==> config.mk <==
export PLATFORM = ihp-sg13g2
export DESIGN_NAME = dbus_rr_arbiter
export DESIGN_NICKNAME = d
export VERILOG_FILES = /design/src/rtl/dbus_rr_arbiter.sv
export SDC_FILE = /design/constraint.sdc
export NUM_CORES = 1
export LEC_CHECK = 0
export ABC_AREA = 1
export BUFFER_PORTS_ARGS = -buffer_cell sg13g2_buf_2
export CAP_MARGIN = 20
export CORE_ASPECT_RATIO = 1.75
export CORE_MARGIN = 24
export CORE_UTILIZATION = 55
export DETAILED_ROUTE_END_ITERATION = 8
export PLACE_DENSITY = 0.85
export SLEW_MARGIN = 20
export SYNTH_ARGS = -nofsm -noshare
export SYNTH_HDL_FRONTEND = slang
export SYNTH_SLANG_ARGS = --single-unit
==> constraint.sdc <==
create_clock -name clk -period 1.5 [get_ports clk]
set_input_delay 0.15 -clock clk [delete_from_list [all_inputs] [get_ports clk]]
set_output_delay 0.15 -clock clk [all_outputs]
set_load 0.03 [all_outputs]
==> src/rtl/dbus_rr_arbiter.sv <==
// Round-robin arbiter sharing one single-outstanding data-bus slave among N_CPU requesters.
// Optional watchdog: define ARB_TIMEOUT_EN to add err_dbiu2m and a BUSY timeout.
module dbus_rr_arbiter #(
    parameter int N_CPU          = 2,
    parameter int DBUS_AW        = 32,
    parameter int DBUS_DW        = 64,
    parameter int DBUS_ISEL      = 8,
    parameter int TIMEOUT_CYCLES = 256
) (
    input  logic                            clk,
    input  logic                            resetn,
    input  logic [N_CPU-1:0]                req_m2dbiu,
    input  logic [N_CPU*DBUS_AW-1:0]        adr_m2dbiu_flat,
    input  logic [N_CPU*DBUS_DW-1:0]        dat_m2dbiu_flat,
    input  logic [N_CPU-1:0]                we_m2dbiu,
    input  logic [N_CPU*DBUS_ISEL-1:0]      sel_m2dbiu_flat,
    output logic [N_CPU*DBUS_DW-1:0]        dat_dbiu2m_flat,
    output logic [N_CPU-1:0]                ack_dbiu2m,
    output logic                            req_arb2s,
    output logic [DBUS_AW-1:0]              adr_arb2s,
    output logic [DBUS_DW-1:0]              dat_arb2s,
    output logic                            we_arb2s,
    output logic [DBUS_ISEL-1:0]            sel_arb2s,
    input  logic [DBUS_DW-1:0]              dat_s2arb,
    input  logic                            ack_s2arb,
    output logic [$clog2(N_CPU)-1:0]        grant_id,
    output logic                            busy
`ifdef ARB_TIMEOUT_EN
    ,
    output logic [N_CPU-1:0]                err_dbiu2m
`endif
);

    localparam int GW = $clog2(N_CPU);

    localparam logic [1:0] ST_IDLE    = 2'd0;
    localparam logic [1:0] ST_BUSY    = 2'd1;
    localparam logic [1:0] ST_RELEASE = 2'd2;

    logic [1:0]                 state_q, state_d;
    logic [GW-1:0]              last_q, last_d;
    logic [GW-1:0]              grant_q, grant_d;
    logic                       req_q, req_d;
    logic [DBUS_AW-1:0]         adr_q, adr_d;
    logic [DBUS_DW-1:0]         dat_q, dat_d;
    logic                       we_q, we_d;
    logic [DBUS_ISEL-1:0]       sel_q, sel_d;
    logic [N_CPU-1:0]           ack_q, ack_d;
    logic [N_CPU*DBUS_DW-1:0]   rdat_q, rdat_d;

`ifdef ARB_TIMEOUT_EN
    localparam int CW = $clog2(TIMEOUT_CYCLES + 1);
    logic [CW-1:0]              cnt_q, cnt_d;
    logic [N_CPU-1:0]           err_q, err_d;
`endif

    // Winner search starts one past the last served requester and wraps at N_CPU-1.
    logic          any_req;
    logic [GW-1:0] win;

    always_comb begin : arb_scan
        int idx;
        any_req = 1'b0;
        win     = '0;
        idx     = 0;
        for (int k = 1; k <= N_CPU; k++) begin
            idx = int'(last_q) + k;
            if (idx >= N_CPU) idx = idx - N_CPU;
            if (!any_req && req_m2dbiu[GW'(idx)]) begin
                any_req = 1'b1;
                win     = GW'(idx);
            end
        end
    end

    // Winner's upstream fields, selected with constant slices only.
    logic [DBUS_AW-1:0]   win_adr;
    logic [DBUS_DW-1:0]   win_dat;
    logic                 win_we;
    logic [DBUS_ISEL-1:0] win_sel;

    always_comb begin
        win_adr = '0;
        win_dat = '0;
        win_we  = 1'b0;
        win_sel = '0;
        for (int i = 0; i < N_CPU; i++) begin
            if (win == GW'(i)) begin
                win_adr = adr_m2dbiu_flat[i*DBUS_AW +: DBUS_AW];
                win_dat = dat_m2dbiu_flat[i*DBUS_DW +: DBUS_DW];
                win_we  = we_m2dbiu[i];
                win_sel = sel_m2dbiu_flat[i*DBUS_ISEL +: DBUS_ISEL];
            end
        end
    end

    // NOTE: every next-state variable gets a default first, so no path leaves one unassigned (no latches).
    always_comb begin
        state_d = state_q;
        last_d  = last_q;
        grant_d = grant_q;
        req_d   = req_q;
        adr_d   = adr_q;
        dat_d   = dat_q;
        we_d    = we_q;
        sel_d   = sel_q;
        ack_d   = '0;
        rdat_d  = rdat_q;
`ifdef ARB_TIMEOUT_EN
        cnt_d   = cnt_q;
        err_d   = '0;
`endif

        case (state_q)
            ST_IDLE: begin
                if (any_req) begin
                    grant_d = win;
                    adr_d   = win_adr;
                    dat_d   = win_dat;
                    we_d    = win_we;
                    sel_d   = win_sel;
                    req_d   = 1'b1;
                    state_d = ST_BUSY;
`ifdef ARB_TIMEOUT_EN
                    cnt_d   = '0;
`endif
                end
            end

            ST_BUSY: begin
                if (ack_s2arb) begin
                    for (int i = 0; i < N_CPU; i++) begin
                        if (grant_q == GW'(i)) begin
                            ack_d[i] = 1'b1;
                            rdat_d[i*DBUS_DW +: DBUS_DW] = we_q ? '0 : dat_s2arb;
                        end
                    end
                    req_d   = 1'b0;
                    state_d = ST_RELEASE;
                end
`ifdef ARB_TIMEOUT_EN
                // An ack arriving on the expiry cycle takes the branch above and wins.
                else if (cnt_q == CW'(TIMEOUT_CYCLES - 1)) begin
                    for (int i = 0; i < N_CPU; i++) begin
                        if (grant_q == GW'(i)) begin
                            ack_d[i] = 1'b1;
                            err_d[i] = 1'b1;
                            rdat_d[i*DBUS_DW +: DBUS_DW] = '1;
                        end
                    end
                    req_d   = 1'b0;
                    state_d = ST_RELEASE;
                end else begin
                    cnt_d = cnt_q + 1'b1;
                end
`endif
            end

            ST_RELEASE: begin
                if (!req_m2dbiu[grant_q]) begin
                    last_d  = grant_q;
                    state_d = ST_IDLE;
                end
            end

            default: state_d = ST_IDLE;
        endcase
    end

    // NOTE: reset is synchronous; it only takes effect on a rising clock edge.
    always_ff @(posedge clk) begin
        if (!resetn) begin
            state_q <= ST_IDLE;
            last_q  <= GW'(N_CPU - 1);
            grant_q <= '0;
            req_q   <= 1'b0;
            adr_q   <= '0;
            dat_q   <= '0;
            we_q    <= 1'b0;
            sel_q   <= '0;
            ack_q   <= '0;
            rdat_q  <= '0;
`ifdef ARB_TIMEOUT_EN
            cnt_q   <= '0;
            err_q   <= '0;
`endif
        end else begin
            state_q <= state_d;
            last_q  <= last_d;
            grant_q <= grant_d;
            req_q   <= req_d;
            adr_q   <= adr_d;
            dat_q   <= dat_d;
            we_q    <= we_d;
            sel_q   <= sel_d;
            ack_q   <= ack_d;
            rdat_q  <= rdat_d;
`ifdef ARB_TIMEOUT_EN
            cnt_q   <= cnt_d;
            err_q   <= err_d;
`endif
        end
    end

    assign req_arb2s       = req_q;
    assign adr_arb2s       = adr_q;
    assign dat_arb2s       = dat_q;
    assign we_arb2s        = we_q;
    assign sel_arb2s       = sel_q;
    assign ack_dbiu2m      = ack_q;
    assign dat_dbiu2m_flat = rdat_q;
    assign grant_id        = grant_q;
    assign busy            = (state_q != ST_IDLE);
`ifdef ARB_TIMEOUT_EN
    assign err_dbiu2m      = err_q;
`endif

endmodule

* Yosys cells after proc, flatten, opt, wreduce, memory -nomap -nowiden
Cells that the tools add are included.
W data, S select, Z words.
** Operators by class
- Add/sub/neg operators :: 4
- Multiply operators :: 0
- Divide/modulo/power cells :: 0
- $lt $le $gt $ge :: 5
- Equality and inequality tests :: 5
- Shifts and indexed selects :: 0
- Multiplexer cells :: 26
- Bitwise operators :: 2
- Reductions and logical operators :: 12
** Operators with widths (count)
- $mux W64 :: 2
- $mux W32 :: 1
- $mux W1 :: 17
- $reduce_and A3 Y1 :: 5
- $mux W8 :: 1
- $lt A1 B3 Y1 const B :: 2
- $mux W2 :: 3
- $ne A2 B2 Y1 const B :: 3
- $pmux W2 S3 :: 1
- $reduce_and A2 Y1 :: 2
- $reduce_bool A2 Y1 :: 2
- $add A1 B2 Y3 const B :: 1
- $ge A3 B2 Y1 const B :: 1
- $add A1 B1 Y2 const B :: 1
- $eq A2 B1 Y1 const B :: 1
- $eq A2 B2 Y1 const B :: 1
- $ge A2 B2 Y1 const B :: 1
- $logic_not A2 Y1 :: 1
- $lt A1 B2 Y1 const B :: 1
- $not A1 Y1 :: 2
- $pmux W1 S2 :: 1
- $sub A1 B1 Y1 const B :: 2
- $logic_and A1 B1 Y1 :: 1
- $logic_not A1 Y1 :: 1
** Storage, ports and cells
- Flip-flop bits (word level) :: 240
- Bits in latches :: 0
- Memory bits (writable) :: 0
- Bits in read-only memories :: 0
- Input port bits :: 279
- Output and inout bits :: 238
- Memories :: 0

* Depth between registers and ports, before layout
Gate-level depths: netlist of the first run.
- Word-level depth :: 12
- Mapped depth :: 9

* Worst setup path after synthesis of the first run
No wires, ideal clock.
- Kind :: reg2reg
- From :: register grant_q, in the netlist grant_id
- To :: register rdat_q[10], in the netlist dat_dbiu2m_flat[10]
- Library setup time :: 0.118 ns
- Data arrival time :: 0.823 ns
- Data required time :: 1.382 ns
- Path slack :: 0.559 ns
- Stages on the path, launching flop included :: 8
- Buffers on the path :: 3
- Clock period less this slack :: 0.941 ns
- Cell sequence :: dfrbpq_1 -> inv_1 -> nand3_1 -> buf_1 -> buf_4 -> buf_4 -> nand2b_1 -> nor2b_1
** On the way
- Cells in the longest elaborated chain, start to end :: 2
** RTL lines
- start, declared :: line 42 : logic [GW-1:0] grant_q, grant_d;
- start signal, assigned :: line 190 : grant_q <= grant_d;
- $not A1 Y1 (no line)
- $reduce_and A3 Y1 (no line)
- end signal, assigned :: line 197 : rdat_q <= rdat_d;
- end, declared :: line 49 : logic [N_CPU*DBUS_DW-1:0] rdat_q, rdat_d;
Every way passes these cells.
A chain may end at the register's enable or synchronous reset.

* Worst setup path in the final report of the first run
- From :: register state_q[0]
- To :: register rdat_q[109], in the netlist dat_dbiu2m_flat[109]
** On the way
- Cells in the longest elaborated chain, start to end :: 2
** RTL lines
- start, declared :: line 40 : logic [1:0] state_q, state_d;
- start signal, assigned :: line 188 : state_q <= state_d;
- $eq A2 B1 Y1 :: line 114 : case (state_q)
- $reduce_and A3 Y1 (no line)
Every way passes these cells.

==> flow_summary.json, run 1 <==
{
  "die_y_um": 321,
  "p_switching_uw": 3260,
  "cts_tree": "built",
  "fin_crit_sh": 0.918,
  "min_path_type": "primary input to flop",
  "nNetsFinal": 2784,
  "crit_arrival_ns": 1.55,
  "drv_fanout": 0,
  "ir_worst_vdd_v": 0.0145,
  "clockBufferDepth": 3,
  "drive_gt1_frac": 0.240,
  "cts_hold_buf": 0,
  "maxCapViolations": 0,
  "grt-ovfl-total": 0,
  "ys_seq_elements": 240,
  "cts_resized": 0,
  "die_w_um": 204,
  "internal-power_uw": 13500,
  "syn2layout_area_growth_pct": 34.4,
  "fin_cells": 2505,
  "regToRegEndpoint": "dat_dbiu2m_flat[109]",
  "grt_util_all_layers": 0.130,
  "clock_skew_ns": 0.00543,
  "hold_end": "adr_arb2s[23]",
  "drt-total-wl_um": 65900,
  "crit_fanout": 7,
  "gp_congestion": 0.667,
  "rrSetupSlack_ns": 0.12,
  "core_sq_um": 41700,
  "rsz0062_at_grt": "no",
  "fillers": 1887,
  "cts_root_buf": "buf_8",
  "cp_data_required_time_ns": 1.67,
  "worst_pin_slew_ns": 0.346,
  "drt_first_iter_violations": 791,
  "grt_pass1_vias": 12800,
  "drc": 0,
  "ant_nets": 0,
  "vias": 12700,
  "netlist_instances": 1642,
  "rr_worst_depth": 7,
  "clkPwrFrac": 0.325,
  "multi_input_area_sq_um": 9160,
  "synth.distinct_cells": 17,
  "drt-pass1-iter-count": 4,
  "clock.fmax_ghz": 0.726,
  "hpwl_um": 54800,
  "crit_type": "flop to flop",
  "worstHoldStart": "adr_m2dbiu_flat[55]",
  "setup_viol": 0,
  "seq_power_share": 0.551,
  "clk_latency_ns": 0.29,
  "grt_max_degree": 10,
  "finalPower_uw": 16700,
  "post_cts.repair.setup_buffers": 0,
  "numClockSinks": 240,
  "n_antenna_cell": 0,
  "hold_path_depth": 3,
  "cp-end-kind": "flop",
  "wire_per_inst_um": 26.3,
  "portBuffers": 516,
  "reg2reg_from": "state_q[0]",
  "powerDensity_nw_per_um2": 533,
  "finalHoldViolCount": 0,
  "placed_cells": 2463,
  "grt_pass1_wl_um": 95600,
  "sw_frac_of_total": 0.195,
  "ys_seq_area_frac": 0.503,
  "cts.clk_slew.worst_paths_ns": 0.03,
  "nWellTaps": 0,
  "finalSetupTns_ns": 0,
  "ios": 517,
  "grt_antenna_before_repair": 0,
  "post-route-min-period_ns": 1.38,
  "rows": 71,
  "relSlewSlack": 0.862,
  "h-tree-depth": 3,
  "yosys_warnings": 1,
  "crit_path_start_kind": "flop",
  "syn_area_per_cell_sq_um": 14.2,
  "run_status": "complete, no violations",
  "die_area_sq_um": 65400,
  "vias_per_cell": 5.08,
  "initial_utilization": 0.560,
  "synth_area_sq_um": 23400,
  "regArea_sq_um": 11800,
  "drv_slew": 0,
  "numCtsBuffers": 39,
  "pwr-share-comb": 0.124,
  "power.leakage_uw": 0.875
}
==> worst max-delay path, cell delays in order (launching register included) <==
cell,delay (ns)
dfrbpq_1,0.22
nand3_1,0.16
nor2_1,0.32
buf_2,0.20
buf_1,0.15
nand2_1,0.10
nand2_1,0.06
nor2b_1,0.04
==> layout by cell type, fill, tap and decap left out <==
cell / Yosys / routed
a21oi_1: 5 / 5
inv_4: 1 / 1
buf_8: 33 / 18
nor2_1: 113 / 113
nand2b_1: 184 / 184
nor2b_1: 129 / 129
inv_2: 1 / 1
nand2_1: 480 / 480
inv_1: 161 / 161
o21ai_1: 211 / 211
nand3_1: 3 / 3
nor2_2: 3 / 3
buf_2: 29 / 537
buf_4: 24 / 8
buf_1: 24 / 139
tiehi: 1 / 240
dfrbpq_1: 240 / 240
buf_16: 0 / 32
==> flip-flops by register name, indices dropped and copies added (netlist names) <==
register and count:
dat_dbiu2m_flat 128, dat_arb2s 64, adr_arb2s 32, sel_arb2s 8, ack_dbiu2m 2, state_q 2, grant_id 1, last_q 1
req_arb2s 1, we_arb2s 1
==> worst max path at each step <==
stage                from  depth (start not counted)                   end
2_1_floorplan    grant_id                          7   dat_dbiu2m_flat[10]
3_3_place_gp    ack_s2arb                          8   dat_dbiu2m_flat[86]
6_report       state_q[0]                          7  dat_dbiu2m_flat[109]
5_1_grt        state_q[0]                          7  dat_dbiu2m_flat[109]
3_5_place_dp   state_q[1]                          7   dat_dbiu2m_flat[82]
4_1_cts        state_q[1]                          8  dat_dbiu2m_flat[109]
==> per-stage QoR <==
step	utilization	setup WS [ns]	instance area, sq um	hold WS (ns)
2_1_floorplan	-	0.559	25100	0.284
4_1_cts	0.753	0.133	31400	0.0396
5_1_grt	0.753	0.0136	31400	0.0360
3_3_place_gp	0.713	0.221	29800	0.307
3_5_place_dp	0.713	0.163	29800	0.304
6_report	0.753	0.123	31400	0.0654
==> kinds of logic (layout without fill, tap and decap cells) <==
logic type / Yosys count / after routing / share of synthesized area
flops: 240 / 240 / 0.503
compound gates: 216 / 216 / 0.0838
buf+inv: 273 / 897 / 0.105
simple gates: 912 / 912 / 0.308
other cells: 1 / 240 / 0.000310
==> cells in the mapped netlist <==
cell,number,share of area
buf_2,29,0.011
nand3_1,3,0.0012
tiehi,1,0.00031
nor2b_1,129,0.050
nor2_1,113,0.035
inv_1,161,0.037
nor2_2,3,0.0014
nand2_1,480,0.15
inv_4,1,0.00047
o21ai_1,211,0.082
a21oi_1,5,0.0019
buf_1,24,0.0074
inv_2,1,0.00031
buf_4,24,0.015
buf_8,33,0.033
dfrbpq_1,240,0.50
nand2b_1,184,0.071
==> per-layer routing <==
metal,track usage,vias up,routed length (um)
Metal1,-,6651,-
Metal2,0.295,5734,30800
Metal3,0.228,326,33100
Metal4,0.00148,4,2020
Metal5,0.000585,-,81
==> cell type report <==
class | count | area share
sequential | 240 | 0.374
multi-input combinational | 1128 | 0.292
timing repair buffer | 693 | 0.198
tie | 240 | 0.0554
clock buffer | 41 | 0.0529
inverter | 163 | 0.0285
==> power groups by stage <==
stage	sequential (uW)	combinational, uW	clock, uW
6_report	9230	2080	5440
3_3_place_gp	9290	1990	0
4_1_cts	9230	2050	5460
2_1_floorplan	9590	957	0
5_1_grt	9250	2260	5690
3_5_place_dp	9300	2040	0
No activity file was read; power rests on OpenSTA's default activity.
==> inputs of run 2 (changes only) <==
- ABC_AREA: 1 -> 0
- PLACE_DENSITY: 0.85 -> not set
- PLACE_DENSITY_LB_ADDON: not set -> 0.12
==> run 2 against run 1 <==
  * Maximum frequency increased by 6.6%
  * Critical path depth unchanged
  * Core utilization increased by 0.70 points
  * Die area decreased by 2.5%
  * Sequential share of layout area increased by 0.78 points
  * Critical path type is now primary input to flop
  * Critical endpoint is now dat_dbiu2m_flat[42]
  * Highest routed layer is now Metal4
==> flow_summary.json, run 2 <==
{
  "run_status": "complete, no violations",
  "fin_cells": 2061,
  "clock_skew_ns": 0.00881,
  "clockBufferDepth": 3,
  "finalSetupTns_ns": 0,
  "wl_metal2_um": 28800,
  "grt_antenna_before_repair": 0,
  "path_common_cell": "buf_2",
  "grt_pass1_vias": 11900,
  "fin_ws_ns": 0.209,
  "layout_common_cells": "buf_2 (539), nor3_1 (274), dfrbpq_1 (240), tiehi (240), mux2_1 (234)",
  "placed_area_sq_um": 29100,
  "initial_utilization": 0.560,
  "regToRegEndpoint": "dat_arb2s[50]",
  "maxCapViolations": 0,
  "synth_most_common_cell": "nor3_1",
  "slowest_stage": "dlygate4sd3_1",
  "drv_slew": 0,
  "vias_per_cell": 5.32,
  "drt_first_iter_violations": 569,
  "preCtsSetupSlack_ns": 0.228,
  "cts.clk_slew.worst_paths_ns": 0.03,
  "numClockSinks": 240,
  "cts_tree": "built",
  "grt_max_degree": 9,
  "setup_viol": 0,
  "relSlewSlack": 0.900,
  "numCtsBuffers": 39,
  "crit_path_start_kind": "primary input",
  "n_antenna_cell": 0,
  "netlist_instances": 1191,
  "die_y_um": 317,
  "hpwl_um": 50500,
  "post-route-min-period_ns": 1.29,
  "drive_gt1_frac": 0.285,
  "wire_per_inst_um": 29.4,
  "ant_nets": 0,
  "grt-ovfl-total": 0,
  "cp_data_required_time_ns": 1.67,
  "hold_end": "state_q[0]",
  "worstHoldStart": "req_m2dbiu[0]",
  "nNetsFinal": 2340,
  "min_path_type": "primary input to flop",
  "cts_resized": 0,
  "rows": 70,
  "fin_crit_sh": 0.861,
  "rsz0062_at_grt": "no",
  "drt-pass1-iter-count": 5,
  "ys_seq_area_frac": 0.518,
  "crit_buf_inv": 4,
  "clk_latency_ns": 0.29,
  "yosys-top-cells-count": "nor3_1 (274), dfrbpq_1 (240), mux2_1 (234), and2_1 (128), a21oi_1 (109)",
  "nWellTaps": 0,
  "hold_path_depth": 3,
  "fillers": 1766,
  "gp_congestion": 0.623,
  "finalPower_uw": 16500,
  "power.leakage_uw": 0.832,
  "largest_reg_flops": 128,
  "die_area_sq_um": 63800,
  "post_cts.repair.setup_buffers": 0,
  "drv_fanout": 0,
  "rrSetupSlack_ns": 0.24,
  "h-tree-depth": 3,
  "placed_cells": 2019,
  "wl_metal3_um": 30500,
  "portBuffers": 516,
  "rr_worst_depth": 6,
  "crit_fanout": 8,
  "synth_ff_type": "dfrbpq_1",
  "final_area_sq_um": 30800,
  "crit_family": "buffers and inverters",
  "drt-total-wl_um": 60600,
  "clock.fmax_ghz": 0.774,
  "ir_worst_vdd_v": 0.00895,
  "core_sq_um": 40500,
  "grt_pass1_wl_um": 87300,
  "multi_input_area_sq_um": 9070,
  "yosys_warnings": 1,
  "drc": 0,
  "synth.distinct_cells": 22,
  "finalHoldViolCount": 0,
  "final_common_cell": "buf_2",
  "crit_type": "primary input to flop",
  "crit_arrival_ns": 1.46,
  "cts_root_buf": "buf_8",
  "synth_top_cell_by_area": "dfrbpq_1",
  "path_cells": "dlygate4sd3_1 -> buf_2 -> nand3b_1 -> nand2b_2 -> buf_8 -> buf_2 -> mux2_1",
  "ios": 517,
  "max_stage_delay_ns": 0.38,
  "worst_pin_slew_ns": 0.252,
  "wl_metal4_um": 1320,
  "syn_area_per_cell_sq_um": 19.0,
  "grt_util_all_layers": 0.123,
  "ys_seq_elements": 240,
  "die_w_um": 201,
  "reg2reg_from": "state_q[0]",
  "synth_area_sq_um": 22700,
  "regArea_sq_um": 11800,
  "synth.area.top_cells": "dfrbpq_1 (52%), mux2_1 (19%), nor3_1 (11%)",
  "cp-end-kind": "flop",
  "syn2layout_area_growth_pct": 35.8,
  "vias": 11000,
  "yosys.area.top_type_share": 0.518,
  "powerDensity_nw_per_um2": 536
}
## run 2: cell count changes after synthesis, sizes merged
cell / change
nor3: +274
nand2b: -181
inv: -95
mux2: +234
nor2: -114
buf: +7
nand3: -2
a21oi: +104
and2: +128
or2: +2
nor2b: -126
nand2: -479
nand3b: +3
o21ai: -206
## run 2: tightest hold or removal path, cell delays in order
cell and delay (ns):
buf_2 0.08, o21ai_1 0.09, a21oi_1 0.03
## run 2: where the power goes
part | total, uW | internal (uW) | switching [uW]
sequential | 9200 | 9080 | 117
clock | 5380 | 3530 | 1840
combinational | 1940 | 793 | 1150
total | 16500 | 13400 | 3110
## run 2: worst max path at each step
stage                     startpoint                   end  slack (ns)  depth (start not counted)
after global routing      state_q[0]         dat_arb2s[50]        0.11                          6
after detailed placement      resetn   dat_dbiu2m_flat[17]        0.23                          7
after floorplan           state_q[1]  dat_dbiu2m_flat[100]        0.53                          7
final                      ack_s2arb   dat_dbiu2m_flat[42]        0.21                          7
after CTS                  ack_s2arb  dat_dbiu2m_flat[101]        0.23                          7
after global placement        resetn   dat_dbiu2m_flat[23]        0.29                          7
## run 2: stage by stage
step                 util  hold slack, ns
finish              0.760          0.0848
global route        0.760          0.0457
CTS                 0.760          0.0531
detailed placement  0.718           0.285
global placement    0.718           0.279
floorplan               -           0.225
## run 2: cell type report
type / count / share of cell area
repair buffers: 707 / 0.201
multi-input cells: 765 / 0.295
flip-flops and latches: 240 / 0.382
inverters: 68 / 0.0121
clock buffers: 41 / 0.0540
tie cells: 240 / 0.0566
## run 2: cells by family after synthesis
logic type | Yosys count | share of synthesized area
buffers and inverters | 185 | 0.0811
multiplexers | 234 | 0.187
AO/OA/AOI/OAI | 114 | 0.0456
other | 1 | 0.000320
flip-flops | 240 | 0.518
AND/OR/NAND/NOR | 417 | 0.167
## run 2: what timing repair did
| action | 4_1_cts | 5_1_grt |
|---|---|---|
| hold buffers | 1 | 0 |
| setup endpoints to repair | 0 | 0 |
| endpoints found under the hold margin | 1 | 0 |
## run 2: routing by layer
layer   up-vias  track usage  part of all wire
Metal1     5792            -                 -
Metal3      189        0.216              0.50
Metal2     4981        0.277              0.48
Metal5        -            0                 0
Metal4        0      0.00249             0.022
==> inputs of run 3 (changes only) <==
- PLACE_DENSITY: not set -> 0.88
- PLACE_DENSITY_LB_ADDON: 0.12 -> not set
==> run 3 against run 2 <==
  * Core utilization up 0.076 points
  * Routed wire length up 8.9%
  * Highest routed layer is now Metal5
  * Clock-buffer cell count unchanged
  * First-iteration DRC count up 21%
  * Sequential share of layout area about the same
==> flow_summary.json, run 3 (synthesis results as in run 2) <==
{
  "run_status": "complete, no violations",
  "hold_path_depth": 2,
  "grt_pass1_wl_um": 94900,
  "regToRegEndpoint": "dat_arb2s[49]",
  "cts_resized": 0,
  "die_y_um": 317,
  "crit_family": "buffers and inverters",
  "syn2layout_area_growth_pct": 35.9,
  "wire_per_inst_um": 32.0,
  "cp-end-kind": "flop",
  "initial_utilization": 0.560,
  "ios": 517,
  "fin_crit_sh": 0.908,
  "finalPower_uw": 16600,
  "rrSetupSlack_ns": 0.14,
  "slowest_stage": "nor2b_1",
  "cts_root_buf": "buf_8",
  "placed_area_sq_um": 29200,
  "grt_max_degree": 9,
  "finalSetupTns_ns": 0,
  "numCtsBuffers": 39,
  "drv_slew": 0,
  "post_cts.repair.setup_buffers": 0,
  "cts_hold_buf": 0,
  "ant_nets": 0,
  "vias": 11700,
  "regArea_sq_um": 11800,
  "drive_gt1_frac": 0.288,
  "grt_util_all_layers": 0.134,
  "final_area_sq_um": 30800,
  "die_w_um": 201,
  "h-tree-depth": 3,
  "preCtsSetupSlack_ns": 0.118,
  "post-route-min-period_ns": 1.36,
  "path_cells": "nor2b_1 -> buf_1 -> buf_2 -> buf_1 -> a21oi_1 -> nor3_1",
  "powerDensity_nw_per_um2": 538,
  "hold_end": "state_q[0]",
  "vias_per_cell": 5.69,
  "drt-total-wl_um": 66000,
  "crit_buf_inv": 3,
  "final_common_cell": "buf_2",
  "cp_data_required_time_ns": 1.64,
  "clk_latency_ns": 0.29,
  "crit_type": "flop to flop",
  "numClockSinks": 240,
  "clock_skew_ns": 0.00526,
  "worst_pin_slew_ns": 0.293,
  "cts.clk_slew.worst_paths_ns": 0.03,
  "reg2reg_from": "state_q[1]",
  "core_sq_um": 40500,
  "grt_antenna_before_repair": 0,
  "fin_ws_ns": 0.138,
  "max_stage_delay_ns": 0.24,
  "grt_pass1_vias": 12300,
  "die_area_sq_um": 63800,
  "grt-ovfl-total": 0,
  "clockBufferDepth": 3,
  "layout_common_cells": "buf_2 (541), nor3_1 (274), dfrbpq_1 (240), tiehi (240), mux2_1 (234)",
  "ir_worst_vdd_v": 0.00661,
  "largest_reg_flops": 128,
  "power.leakage_uw": 0.864,
  "multi_input_area_sq_um": 9070,
  "crit_path_start_kind": "flop",
  "setup_viol": 0,
  "nWellTaps": 0,
  "hpwl_um": 53500,
  "drc": 0,
  "crit_arrival_ns": 1.51,
  "portBuffers": 516,
  "n_antenna_cell": 0,
  "maxCapViolations": 0,
  "drv_fanout": 0,
  "rows": 70,
  "cts_tree": "built",
  "drt-pass1-iter-count": 5,
  "path_common_cell": "buf_1",
  "drt_first_iter_violations": 688,
  "worstHoldStart": "ack_s2arb",
  "rr_worst_depth": 6,
  "rsz0062_at_grt": "no",
  "gp_congestion": 0.642,
  "fillers": 1600,
  "clock.fmax_ghz": 0.734,
  "relSlewSlack": 0.883,
  "crit_fanout": 8,
  "nNetsFinal": 2340,
  "finalHoldViolCount": 0,
  "min_path_type": "primary input to flop"
}
-- run 3: final cells by class --
class | instances | share of cell area
inverter | 68 | 0.0121
clock buffer | 41 | 0.0540
tie | 240 | 0.0565
sequential | 240 | 0.381
timing repair buffer | 707 | 0.202
multi-input combinational | 765 | 0.294
-- run 3: per-stage QoR --
step	hold slack, ns	instances	utilization
3_3_place_gp	0.279	2018	0.719
3_5_place_dp	0.282	2020	0.720
2_1_floorplan	0.225	1430	-
6_report	0.0249	2061	0.761
4_1_cts	0.000712	2061	0.761
5_1_grt	0.00257	2061	0.761
-- run 3: where the power goes --
part           total, uW  internal [uW]  switching [uW]
sequential          9210           9080             131
clock               5390           3530            1850
combinational       1990            797            1190
total              16600          13400            3170
-- run 3: worst max-delay path by stage --
stage / start / endpoint / depth (start not counted)
final: state_q[1] / dat_arb2s[49] / 6
after global routing: state_q[1] / dat_arb2s[49] / 6
after CTS: state_q[1] / dat_arb2s[49] / 6
after detailed placement: req_m2dbiu[0] / dat_arb2s[49] / 7
after global placement: resetn / dat_arb2s[38] / 6
after floorplan: state_q[1] / dat_dbiu2m_flat[100] / 7
-- run 3: routing by layer --
layer / global-route usage / up-vias / wire [um]
Metal5: 0 / - / 7
Metal4: 0.00416 / 2 / 2680
Metal3: 0.223 / 401 / 31600
Metal2: 0.319 / 5522 / 31800
Metal1: - / 5808 / -
-- run 3: worst reg2reg max path, stage delays in order, from the launching register on --
cell	delay, ns
dfrbpq_1	0.23
nor2b_1	0.24
buf_1	0.21
buf_2	0.12
buf_1	0.17
a21oi_1	0.11
nor3_1	0.14
